## src/rtl/lenet_pkg.sv

```systemverilog
// Shared LeNet accelerator definitions: layer-1 weight ROM geometry and the
// loader FSM state encoding, reused by the conv2/fc weight loaders.
package lenet_pkg;

    // conv1 weight ROM geometry
    localparam int W1_KSIZE  = 25;   // taps per 5x5 kernel, one ROM word each
    localparam int W1_AW     = 5;    // ROM address width
    localparam int W1_DW     = 48;   // 6 filters x 8-bit taps, filter 1 in [7:0]
    localparam int W1_RD_LAT = 1;    // registered ROM output

    // Loader sequencing states
    typedef enum logic [1:0] {
        IDLE  = 2'd0,
        ISSUE = 2'd1,
        DRAIN = 2'd2,
        DONE  = 2'd3
    } ld_state_t;

    // A new ROM read may be launched when the words already in flight plus
    // the words that will still sit in the 2-entry output buffer after this
    // cycle's pop leave room for one more.
    function automatic logic ld_credit_ok(input int inflight, input int held, input int pops);
        return (inflight + held - pops) < 2;
    endfunction

endpackage

```

## src/rtl/w1_ld_skid.sv

```systemverilog
// Two-entry valid/ready output buffer for the weight loader. Entry 0 is the
// head presented downstream; entry 1 absorbs a word that returns from the
// ROM while the head is stalled. The upstream credit logic guarantees a push
// never arrives when both entries are occupied and no pop happens.
module w1_ld_skid #(
    parameter int W = 54
) (
    input  logic         clk,
    input  logic         rst,
    input  logic         flush,
    input  logic         in_vld,
    input  logic [W-1:0] in_word,
    output logic         out_vld,
    input  logic         out_rdy,
    output logic [W-1:0] out_word,
    output logic [1:0]   count
);

    logic [W-1:0] ent0_reg;
    logic [W-1:0] ent1_reg;
    logic [1:0]   cnt_reg;
    logic         pop;

    assign pop      = out_vld && out_rdy;
    assign out_vld  = (cnt_reg != 2'd0);
    assign out_word = ent0_reg;
    assign count    = cnt_reg;

    // Buffer occupancy and entry shifting; head moves up from entry 1 on a pop.
    always_ff @(posedge clk or posedge rst) begin
        if (rst) begin
            ent0_reg <= '0;
            ent1_reg <= '0;
            cnt_reg  <= 2'd0;
        end else if (flush) begin
            cnt_reg <= 2'd0;
        end else begin
            unique case (cnt_reg)
                2'd0: begin
                    if (in_vld) begin
                        ent0_reg <= in_word;
                        cnt_reg  <= 2'd1;
                    end
                end
                2'd1: begin
                    if (in_vld && pop) begin
                        ent0_reg <= in_word;
                    end else if (in_vld) begin
                        ent1_reg <= in_word;
                        cnt_reg  <= 2'd2;
                    end else if (pop) begin
                        cnt_reg <= 2'd0;
                    end
                end
                2'd2: begin
                    if (pop) begin
                        ent0_reg <= ent1_reg;
                        if (in_vld) begin
                            ent1_reg <= in_word;
                        end else begin
                            cnt_reg <= 2'd1;
                        end
                    end
                end
                default: begin
                    cnt_reg <= 2'd0;
                end
            endcase
        end
    end

endmodule

```

## src/rtl/w1_load_ctrl.sv

```systemverilog
// conv1 weight loader: on start, sweeps the weight ROM from address 0 to
// KSIZE-1 and streams each word, tagged with its tap index, to the PE array
// over valid/ready. ROM reads are throttled by a credit so the 2-entry output
// buffer can never overflow, while still sustaining one word per cycle when
// the PE array is always ready.
// Optional build macro W1_LD_ABORT_EN adds an abort input that cancels a
// sweep in progress (no done pulse).
module w1_load_ctrl
    import lenet_pkg::*;
#(
    parameter int KSIZE  = W1_KSIZE,
    parameter int AW     = W1_AW,
    parameter int DW     = W1_DW,
    parameter int RD_LAT = W1_RD_LAT
) (
    input  logic          clk,
    input  logic          rst,
    input  logic          start,
`ifdef W1_LD_ABORT_EN
    input  logic          abort,
`endif
    output logic          busy,
    output logic          done,
    output logic [AW-1:0] w1_raddr,
    input  logic [DW-1:0] w1_rdata,
    output logic          wt_vld,
    input  logic          wt_rdy,
    output logic [AW-1:0] wt_idx,
    output logic [DW-1:0] wt_data,
    output logic          wt_last
);

    localparam int          IW       = $clog2(RD_LAT + 1);
    localparam int          WW       = AW + 1 + DW;
    localparam logic [AW-1:0] LAST_IDX = AW'(KSIZE - 1);

    ld_state_t     state_reg;
    ld_state_t     state_next;
    logic [AW-1:0] issue_cnt_reg;
    logic [AW-1:0] issue_cnt_next;
    logic          issue_fire;
    logic          abort_hit;
    logic          credit_ok;
    logic          pop;

    // Read-return tracking: one valid bit and tap index per cycle of ROM latency
    logic [RD_LAT-1:0] tag_vld_reg;
    logic [AW-1:0]     tag_idx_reg [RD_LAT];
    logic [IW-1:0]     inflight;

    logic          cap_vld;
    logic [AW-1:0] cap_idx;
    logic          cap_last;
    logic [WW-1:0] cap_word;
    logic [WW-1:0] head_word;
    logic [1:0]    held_cnt;

`ifdef W1_LD_ABORT_EN
    assign abort_hit = abort && ((state_reg == ISSUE) || (state_reg == DRAIN));
`else
    assign abort_hit = 1'b0;
`endif

    assign busy     = (state_reg == ISSUE) || (state_reg == DRAIN);
    assign done     = (state_reg == DONE);
    assign w1_raddr = issue_cnt_reg;
    assign pop      = wt_vld && wt_rdy;

    // Count reads launched whose data has not yet been captured
    always_comb begin
        inflight = '0;
        for (int i = 0; i < RD_LAT; i++) begin
            inflight = inflight + IW'(tag_vld_reg[i]);
        end
    end

    assign credit_ok = ld_credit_ok(int'(inflight), int'(held_cnt), int'(pop));

    // FSM state and issue counter registers
    always_ff @(posedge clk or posedge rst) begin
        if (rst) begin
            state_reg     <= IDLE;
            issue_cnt_reg <= '0;
        end else begin
            state_reg     <= state_next;
            issue_cnt_reg <= issue_cnt_next;
        end
    end

    // Next-state, address issue and sweep termination
    always_comb begin
        state_next     = state_reg;
        issue_cnt_next = issue_cnt_reg;
        issue_fire     = 1'b0;
        unique case (state_reg)
            IDLE: begin
                if (start) begin
                    state_next = ISSUE;
                end
            end
            ISSUE: begin
                if (abort_hit) begin
                    state_next     = IDLE;
                    issue_cnt_next = '0;
                end else if (credit_ok) begin
                    issue_fire = 1'b1;
                    if (issue_cnt_reg == LAST_IDX) begin
                        // Address stays on the last tap until the sweep ends
                        state_next = DRAIN;
                    end else begin
                        issue_cnt_next = issue_cnt_reg + AW'(1);
                    end
                end
            end
            DRAIN: begin
                if (abort_hit) begin
                    state_next     = IDLE;
                    issue_cnt_next = '0;
                end else if (pop && wt_last) begin
                    state_next = DONE;
                end
            end
            DONE: begin
                state_next     = IDLE;
                issue_cnt_next = '0;
            end
            default: begin
                state_next     = IDLE;
                issue_cnt_next = '0;
            end
        endcase
    end

    // Shift the issue tag alongside the ROM pipeline so data arrives tagged
    always_ff @(posedge clk or posedge rst) begin
        if (rst) begin
            tag_vld_reg <= '0;
            for (int i = 0; i < RD_LAT; i++) begin
                tag_idx_reg[i] <= '0;
            end
        end else if (abort_hit) begin
            tag_vld_reg <= '0;
        end else begin
            tag_vld_reg[0] <= issue_fire;
            tag_idx_reg[0] <= issue_cnt_reg;
            for (int i = 1; i < RD_LAT; i++) begin
                tag_vld_reg[i] <= tag_vld_reg[i-1];
                tag_idx_reg[i] <= tag_idx_reg[i-1];
            end
        end
    end

    assign cap_vld  = tag_vld_reg[RD_LAT-1];
    assign cap_idx  = tag_idx_reg[RD_LAT-1];
    assign cap_last = (cap_idx == LAST_IDX);
    assign cap_word = {cap_idx, cap_last, w1_rdata};

    w1_ld_skid #(
        .W (WW)
    ) u_skid (
        .clk      (clk),
        .rst      (rst),
        .flush    (abort_hit),
        .in_vld   (cap_vld),
        .in_word  (cap_word),
        .out_vld  (wt_vld),
        .out_rdy  (wt_rdy),
        .out_word (head_word),
        .count    (held_cnt)
    );

    assign wt_idx  = head_word[WW-1 -: AW];
    assign wt_last = head_word[DW];
    assign wt_data = head_word[DW-1:0];

endmodule
```

## config.mk

```make
export PLATFORM = asap7
export DESIGN_NAME = w1_load_ctrl
export DESIGN_NICKNAME = d
export VERILOG_FILES = /design/src/rtl/lenet_pkg.sv /design/src/rtl/w1_ld_skid.sv /design/src/rtl/w1_load_ctrl.sv
export SDC_FILE = /design/constraint.sdc
export NUM_CORES = 1
export LEC_CHECK = 0
export ABC_AREA = 0
export BUFFER_PORTS_ARGS = -buffer_cell BUFx2_ASAP7_75t_R
export CORE_UTILIZATION = 55
export CORNER = TC
export DETAILED_ROUTE_END_ITERATION = 7
export PLACE_DENSITY_LB_ADDON = 0.25
export SLEW_MARGIN = 20
export SYNTH_ARGS = -nofsm -noshare
export SYNTH_HDL_FRONTEND = slang
export SYNTH_SLANG_ARGS = --single-unit
```

## constraint.sdc

```tcl
# times in ps, capacitances in fF
create_clock -name clk -period 400 [get_ports clk]
set_input_delay 40 -clock clk [delete_from_list [all_inputs] [get_ports clk]]
set_output_delay 40 -clock clk [all_outputs]
set_load 0.5 [all_outputs]
```

==> results.md, run 1 <==
* Final wirelength at 1.977 mm
* Post-route core utilization at 71.44%
* CTS Sinks at approximately 120
* CP Max Fanout at 32
* Slew HR at 50.19%
* First-pass GRT wire length at 3.250 mm
* Gp weighted congestion at between 0.5 and 0.6
* Fillers at roughly 800
* Hpwl dp at 1.197 mm
* Setup crit end kind: flip-flop
* FP Rows at 47
* Ranking of synthesized cells by area: DFFASRHQNx1, NAND2x1, OA21x2, OA211x2, AO21x1
* Ys Warns at 1
* CP peak stage delay at ~90 ps
* Total number of vias at 6992
* Final hold vios at 0
* Wire length per cell at 1.903 µm
* Drt initial violations at 173
* Adder-Cell Fraction of Synth Area at 0%
* Die ar. at 223.1 µm²
* Synth cell types at 32
* CP startpoint kind: flip-flop
* Htree depth at 4
* Final Cell Area at 117.0 µm²
* Count of TritonRoute iterations in the first routing pass at 4
* Synthesized area per cell at 0.1487 µm²
* Tot Pwr at 0.7605 mW
* Placed Cells at 909
* Pin count of the biggest net entering global routing at 55
* Hold WS at 3.415 ps
* # DRC at 0
* Post-CTS sizing at 0
* Power density cells at between 6000 and 7000 mW/mm²
* Setup bufs post-CTS at 0
* Crit path buffers/inverters at 2
* Most common cell in the netlist: DFFASRHQNx1
* Worst r2r src: u_skid.count[1]
* Port Buffers at 113
* Internal at 0.5766 mW
* Grt total ovfl at 0
* Yosys top cell area share at about half
* Vias in the first global route at between 6000 and 7000
* Tcrit/Tclk final at 86.73%
* Share of cells above drive strength 1 at 44.97%
* Initial core utilization at between 50% and 60%
* Max-cap violations at 0
* Fmax at 2883 MHz
* Placement Setup Slack at 62.25 ps
* Die width at approximately 15 µm
* I/O pin count at 114
* CTS Hold Buffers Added at 94
* Sw power at 0.1838 mW
* Async SR Flop Fraction at 100.0%
* Family with the most delay on the worst path: flip-flops
* Logic pwr share at 8.9%
* Final #Nets at 984
* Crit path launch: u_skid.count[1]
* Area grow syn2layout at 27.08%
* Placed Area at 104.1 µm²
* CTS max path bufs at 2
* Register area share after synthesis at roughly half
* Sw frac at 24.17%
* Final Skew at 4.585 ps
* N_diodes at 0
* Post-synthesis compound-gate area fraction at 25.86%
* Simple-gate share of the synthesized area at approximately 14%
* XOR/XNOR Fraction of Synth Area at 0.1742%
* CTS tree: built
* Sequence of cells on the critical path: INVx5 > AND2x4 > OA21x2 > NOR2x2 > BUFx6f > AO21x2
* Setup WS post-layout at about 53 ps
* CTS Buf Count at 17
* Drt via density at 6.730
* Worst skew pair latency at 82 ps
* Sequential power share at 35.0%
* Final setup violation count at 0
* Total GRT Usage at 11.10%
* Largest family of logic cells by synthesized area: compound AO/OA/AOI/OAI gates
* Peak supply drop at 2.750 mV
* WP data arrival at 410 ps
* Synthesized cell area at 92.07 µm²
* WS Path Type: flip-flop to flip-flop
* Final Max Tran Viols at 0
* Clk pwr share at 56.2%
* Register bit total from synthesis at approximately 120
* Final std cells w/o fill at 1039
* Post-synth top area cell: DFFASRHQNx1
* CP required at 463 ps
* HP Class: input port to asynchronous set/reset pin
* Main synth FF type: DFFASRHQNx1
* Status: finished, final reports clean
* Core area at 163.8 µm²
* Cells after Synth at 619
* Post-route ant nets at 0
* Die Height at 14.94 µm
* Slew at the pin with the worst max-slew slack at between 150 and 200 ps
* Crit path max-delay cell type: DFFASRHQNx1
* Root Buffer: BUFx4
* Synth cell count leaders: DFFASRHQNx1, NAND2x1, INVx1
* Leak Pwr at around 98 nW
* Clock slew at reported path FFs at 14 ps
* RSZ-0062 raised after global routing: no
* Tmin final at 346.9 ps
* Setup_tns at 0 ps
cells by family (layout without fill, tap and decap cells):
| logic type | Yosys count | after routing |
|---|---|---|
| compound gates | 234 | 234 |
| buf+inv | 121 | 325 |
| flops | 123 | 123 |
| simple gates | 139 | 139 |
| xor+xnor | 1 | 1 |
| other cells | 1 | 123 |
power by group through the flow:
stage	Combinational (mW)	Sequential, mW	Clock (mW)
after floorplan	0.0356	0.272	0
after global placement	0.0495	0.271	0
after detailed placement	0.0501	0.271	0
after CTS	0.0658	0.266	0.430
after global routing	0.0711	0.266	0.442
final	0.0674	0.266	0.427
cells in the final DEF, fill, tap and decap left out, types with 6 or more instances in the layout:
master and instances:
AND3x1 7, AO21x1 65, AO21x2 51, BUFx10 21, BUFx2 213, BUFx3 6, BUFx6f 6, BUFx8 6
DFFASRHQNx1 123, INVx1 68, NAND2x1 108, OA211x2 50, OA21x2 59, OR3x1 7, TIEHIx1 123
worst paths after layout:
kind	endpoint	slack [ps]	cells after the start
max	u_skid.out_word[30]	53	6
max in group asynchronous	u_skid.out_word[48]	272	4
min	u_skid.out_word[4]	3	3
max reg2reg	u_skid.out_word[30]	53	6
min reg2reg	cap_idx[4]	62	1
min in group clk	u_skid.count[1]	11	3
worst reg2reg max path: stages, from the launching register on:
cell and delay (ps):
DFFASRHQNx1 89, INVx5 38, AND2x4 33, OA21x2 28
NOR2x2 46, BUFx6f 53, AO21x2 40
metal layers:
layer  GRT usage [%]  part of all wire (%)  up-vias  routed length, µm
M1                 -                     -     2564                  -
M2             24.62                    34     3796                671
M3             22.75                    51      538               1004
M4             3.106                    11       94                213
M5             3.963                   4.5        0                 88
M6                 0                     0        0                  0
M7                 0                     0        -                  0
cell type report:
cell class / instances / area (µm²) / share of cell area (%)
clock buffers: 30 / 5.584 / 4.773
clock inverters: 2 / 0.1458 / 0.1246
inverters: 70 / 3.149 / 2.692
multi-input cells: 374 / 36.60 / 31.28
flip-flops and latches: 123 / 46.63 / 39.85
well taps: 94 / 2.741 / 2.343
tie cells: 123 / 5.380 / 4.598
repair buffers: 223 / 16.78 / 14.34
No activity file was read; power rests on OpenSTA's default activity.
==> inputs of run 2 (changes only) <==
--- a/config.mk
+++ b/config.mk
@@ -7,7 +7,7 @@
 export LEC_CHECK = 0
 export ABC_AREA = 0
 export BUFFER_PORTS_ARGS = -buffer_cell BUFx2_ASAP7_75t_R
-export CORE_UTILIZATION = 55
+export CORE_UTILIZATION = 36
 export CORNER = TC
 export DETAILED_ROUTE_END_ITERATION = 7
 export PLACE_DENSITY_LB_ADDON = 0.25
==> results.md, run 2 (synthesized netlist as in run 1, its figures left out) <==
* Slew HR at 39.57% (-11 points)
* M2 Use GR at 17.61% (-7.0 points)
* Final Max Tran Viols at 0 (unchanged)
* Area grow syn2layout at 27.43%
* CTS Buf Count at 17 (unchanged)
* Drt initial violations at 132 (-24%)
* Wire length per cell at 1.952 µm (+2.6%)
* Setup crit end kind: flip-flop
* N_diodes at 0 (unchanged)
* CTS tree: built
* WP data arrival at 391 ps (-18 ps)
* Die width at 17.99 µm (+20%)
* CP required at 463 ps (about the same)
* Commonest non-fill, non-tap cell in the layout: BUFx2
* First-pass GRT wire length at 3.272 mm (+0.68%)
* Slew at the pin with the worst max-slew slack at 193.4 ps (+34.00 ps)
* Grt total ovfl at 0 (unchanged)
* Cells on worst reg2reg path at 6 (unchanged)
* Share of cells above drive strength 1 at 44.97% (unchanged)
* Worst r2r src: u_skid.count[1]
* Hpwl dp at 1.255 mm (+4.8%)
* CTS max path bufs at 2 (unchanged)
* Root Buffer: BUFx4
* M3 Usage GRT at 16.42% (-6.3 points)
* CP Max Fanout at 40 (+25%)
* Final Skew at 5.417 ps (+0.8323 ps)
* Fillers at 1355 (+70%)
* Die Height at 17.99 µm (+20%)
* CP peak stage delay at 90 ps (about the same)
* Vias in the first global route at 6565 (-4.5%)
* Gp weighted congestion at 0.5432 (-0.42%)
* Hold WS at 3.368 ps (-0.04749 ps)
* Count of TritonRoute iterations in the first routing pass at 4 (unchanged)
* Final setup violation count at 0 (unchanged)
* Final #Nets at 984 (unchanged)
* Crit path buffers/inverters at 2 (unchanged)
* Post-route ant nets at 0 (unchanged)
* Worst skew pair latency at 84 ps (about the same)
* # DRC at 0 (unchanged)
* Pin count of the biggest net entering global routing at 58 (+5.5%)
* Core area at 249.5 µm² (+52%)
* RSZ-0062 raised after global routing: no
* Drt via density at 6.582 (-2.2%)
* WS Path Type: flip-flop to flip-flop
* Max-cap violations at 0 (unchanged)
* FF-to-FF End: u_skid.out_word[4]
* FP Rows at 58 (+23%)
* Final hold vios at 0 (unchanged)
* Leak Pwr at 97.36 nW (-0.57%)
* CTS Sinks at 123 (unchanged)
* Peak supply drop at 2.640 mV (-4.0%)
* CP startpoint kind: flip-flop
* Setup_tns at 0 ps (unchanged)
* I/O pin count at 114 (unchanged)
* Most crowded layer after global routing: M2
* Final wirelength at 2.071 mm (+4.8%)
* Initial core utilization at 36.91% (-19 points)
* M4 Usage GRT at 2.055% (-1.1 points)
* Power density cells at 6374 mW/mm² (-1.9%)
* Total number of vias at 6984 (-0.11%)
* Reg2Reg Setup Slack at 71 ps (+18 ps)
* Sequence of cells on the critical path: INVx5 > AND2x4 > OA21x2 > NOR2x2 > BUFx6f > AO21x2
* Most frequent cells in the layout: BUFx2, DFFASRHQNx1, TIEHIx1
* Total GRT Usage at 7.888% (-3.2 points)
* Port Buffers at 113 (unchanged)
* Clock slew at reported path FFs at 15 ps (about the same)
* Crit path max-delay cell type: DFFASRHQNx1
* Post-CTS sizing at 0 (unchanged)
* HP Class: input port to asynchronous set/reset pin
* Status: finished, final reports clean
* Tcrit/Tclk final at 82.15% (-4.6 points)
* Htree depth at 4 (unchanged)
* Family with the most delay on the worst path: flip-flops
* Tmin final at 328.6 ps (-18.30 ps)
* Fmax at 3043 MHz (+5.6%)
* Die ar. at 323.7 µm² (+45%)
==> run 2: what timing repair did <==
| action | 4_1_cts | 5_1_grt |
|---|---|---|
| hold endpoints to repair | 70 | 0 |
| hold buffers | 98 | 0 |
| setup buffers | 0 | 0 |
==> run 2: metal layers <==
layer | vias up | routed length [µm]
M7 | - | 0
M6 | 0 | 0
M5 | 0 | 74
M4 | 101 | 142
M3 | 342 | 1039
M2 | 3977 | 815
M1 | 2564 | -
==> run 2: final cells by class <==
class	count	area [µm²]	share of cell area (%)
Clock inverter	9	0.8748	0.7456
Inverter	70	3.149	2.684
Multi-Input combinational cell	374	36.60	31.19
Tie cell	123	5.380	4.586
Timing Repair Buffer	223	16.72	14.25
Clock buffer	23	4.593	3.915
Tap cell	116	3.383	2.883
Sequential cell	123	46.63	39.74
==> run 2: how the worst max path moves through the flow <==
stage / cells after the start / from / slack (ps) / endpoint
after floorplan: 1 / rst / 30 / cap_idx[0]
after global placement: 6 / u_skid.count[1] / 78 / u_skid.out_word[10]
after detailed placement: 6 / u_skid.count[1] / 75 / u_skid.out_word[44]
after CTS: 6 / u_skid.count[1] / 72 / u_skid.out_word[4]
after global routing: 6 / u_skid.count[1] / 61 / u_skid.out_word[3]
final: 6 / u_skid.count[1] / 71 / u_skid.out_word[4]
==> run 2: where the power goes <==
part           internal [mW]  switching [mW]  total, mW  leakage (nW)
logic                 0.0355          0.0315     0.0671          69.0
registers              0.258         0.00719      0.265          20.5
clock network          0.249           0.166      0.415          7.95
==> run 2: worst reg2reg max path, delay by kind of cell, from the launching register on <==
kind                   cells  stage delay, ps
flip-flops                 1              90
buffers and inverters      2              83
AO/OA/AOI/OAI              2              69
AND/OR/NAND/NOR            2              67
==> run 2: per-stage QoR <==
stage               instance area (µm²)  std cells  setup slack, ps  util (%)  power, mW
floorplan                         97.41        741            29.63         -     0.3072
global placement                  104.7        931            78.28     41.98     0.3216
detailed placement                104.7        931            75.36     41.98     0.3218
CTS                               117.3       1061            72.37     47.03     0.7540
global route                      117.3       1061            60.65     47.03     0.7696
finish                            117.3       1061            71.39     47.03     0.7478
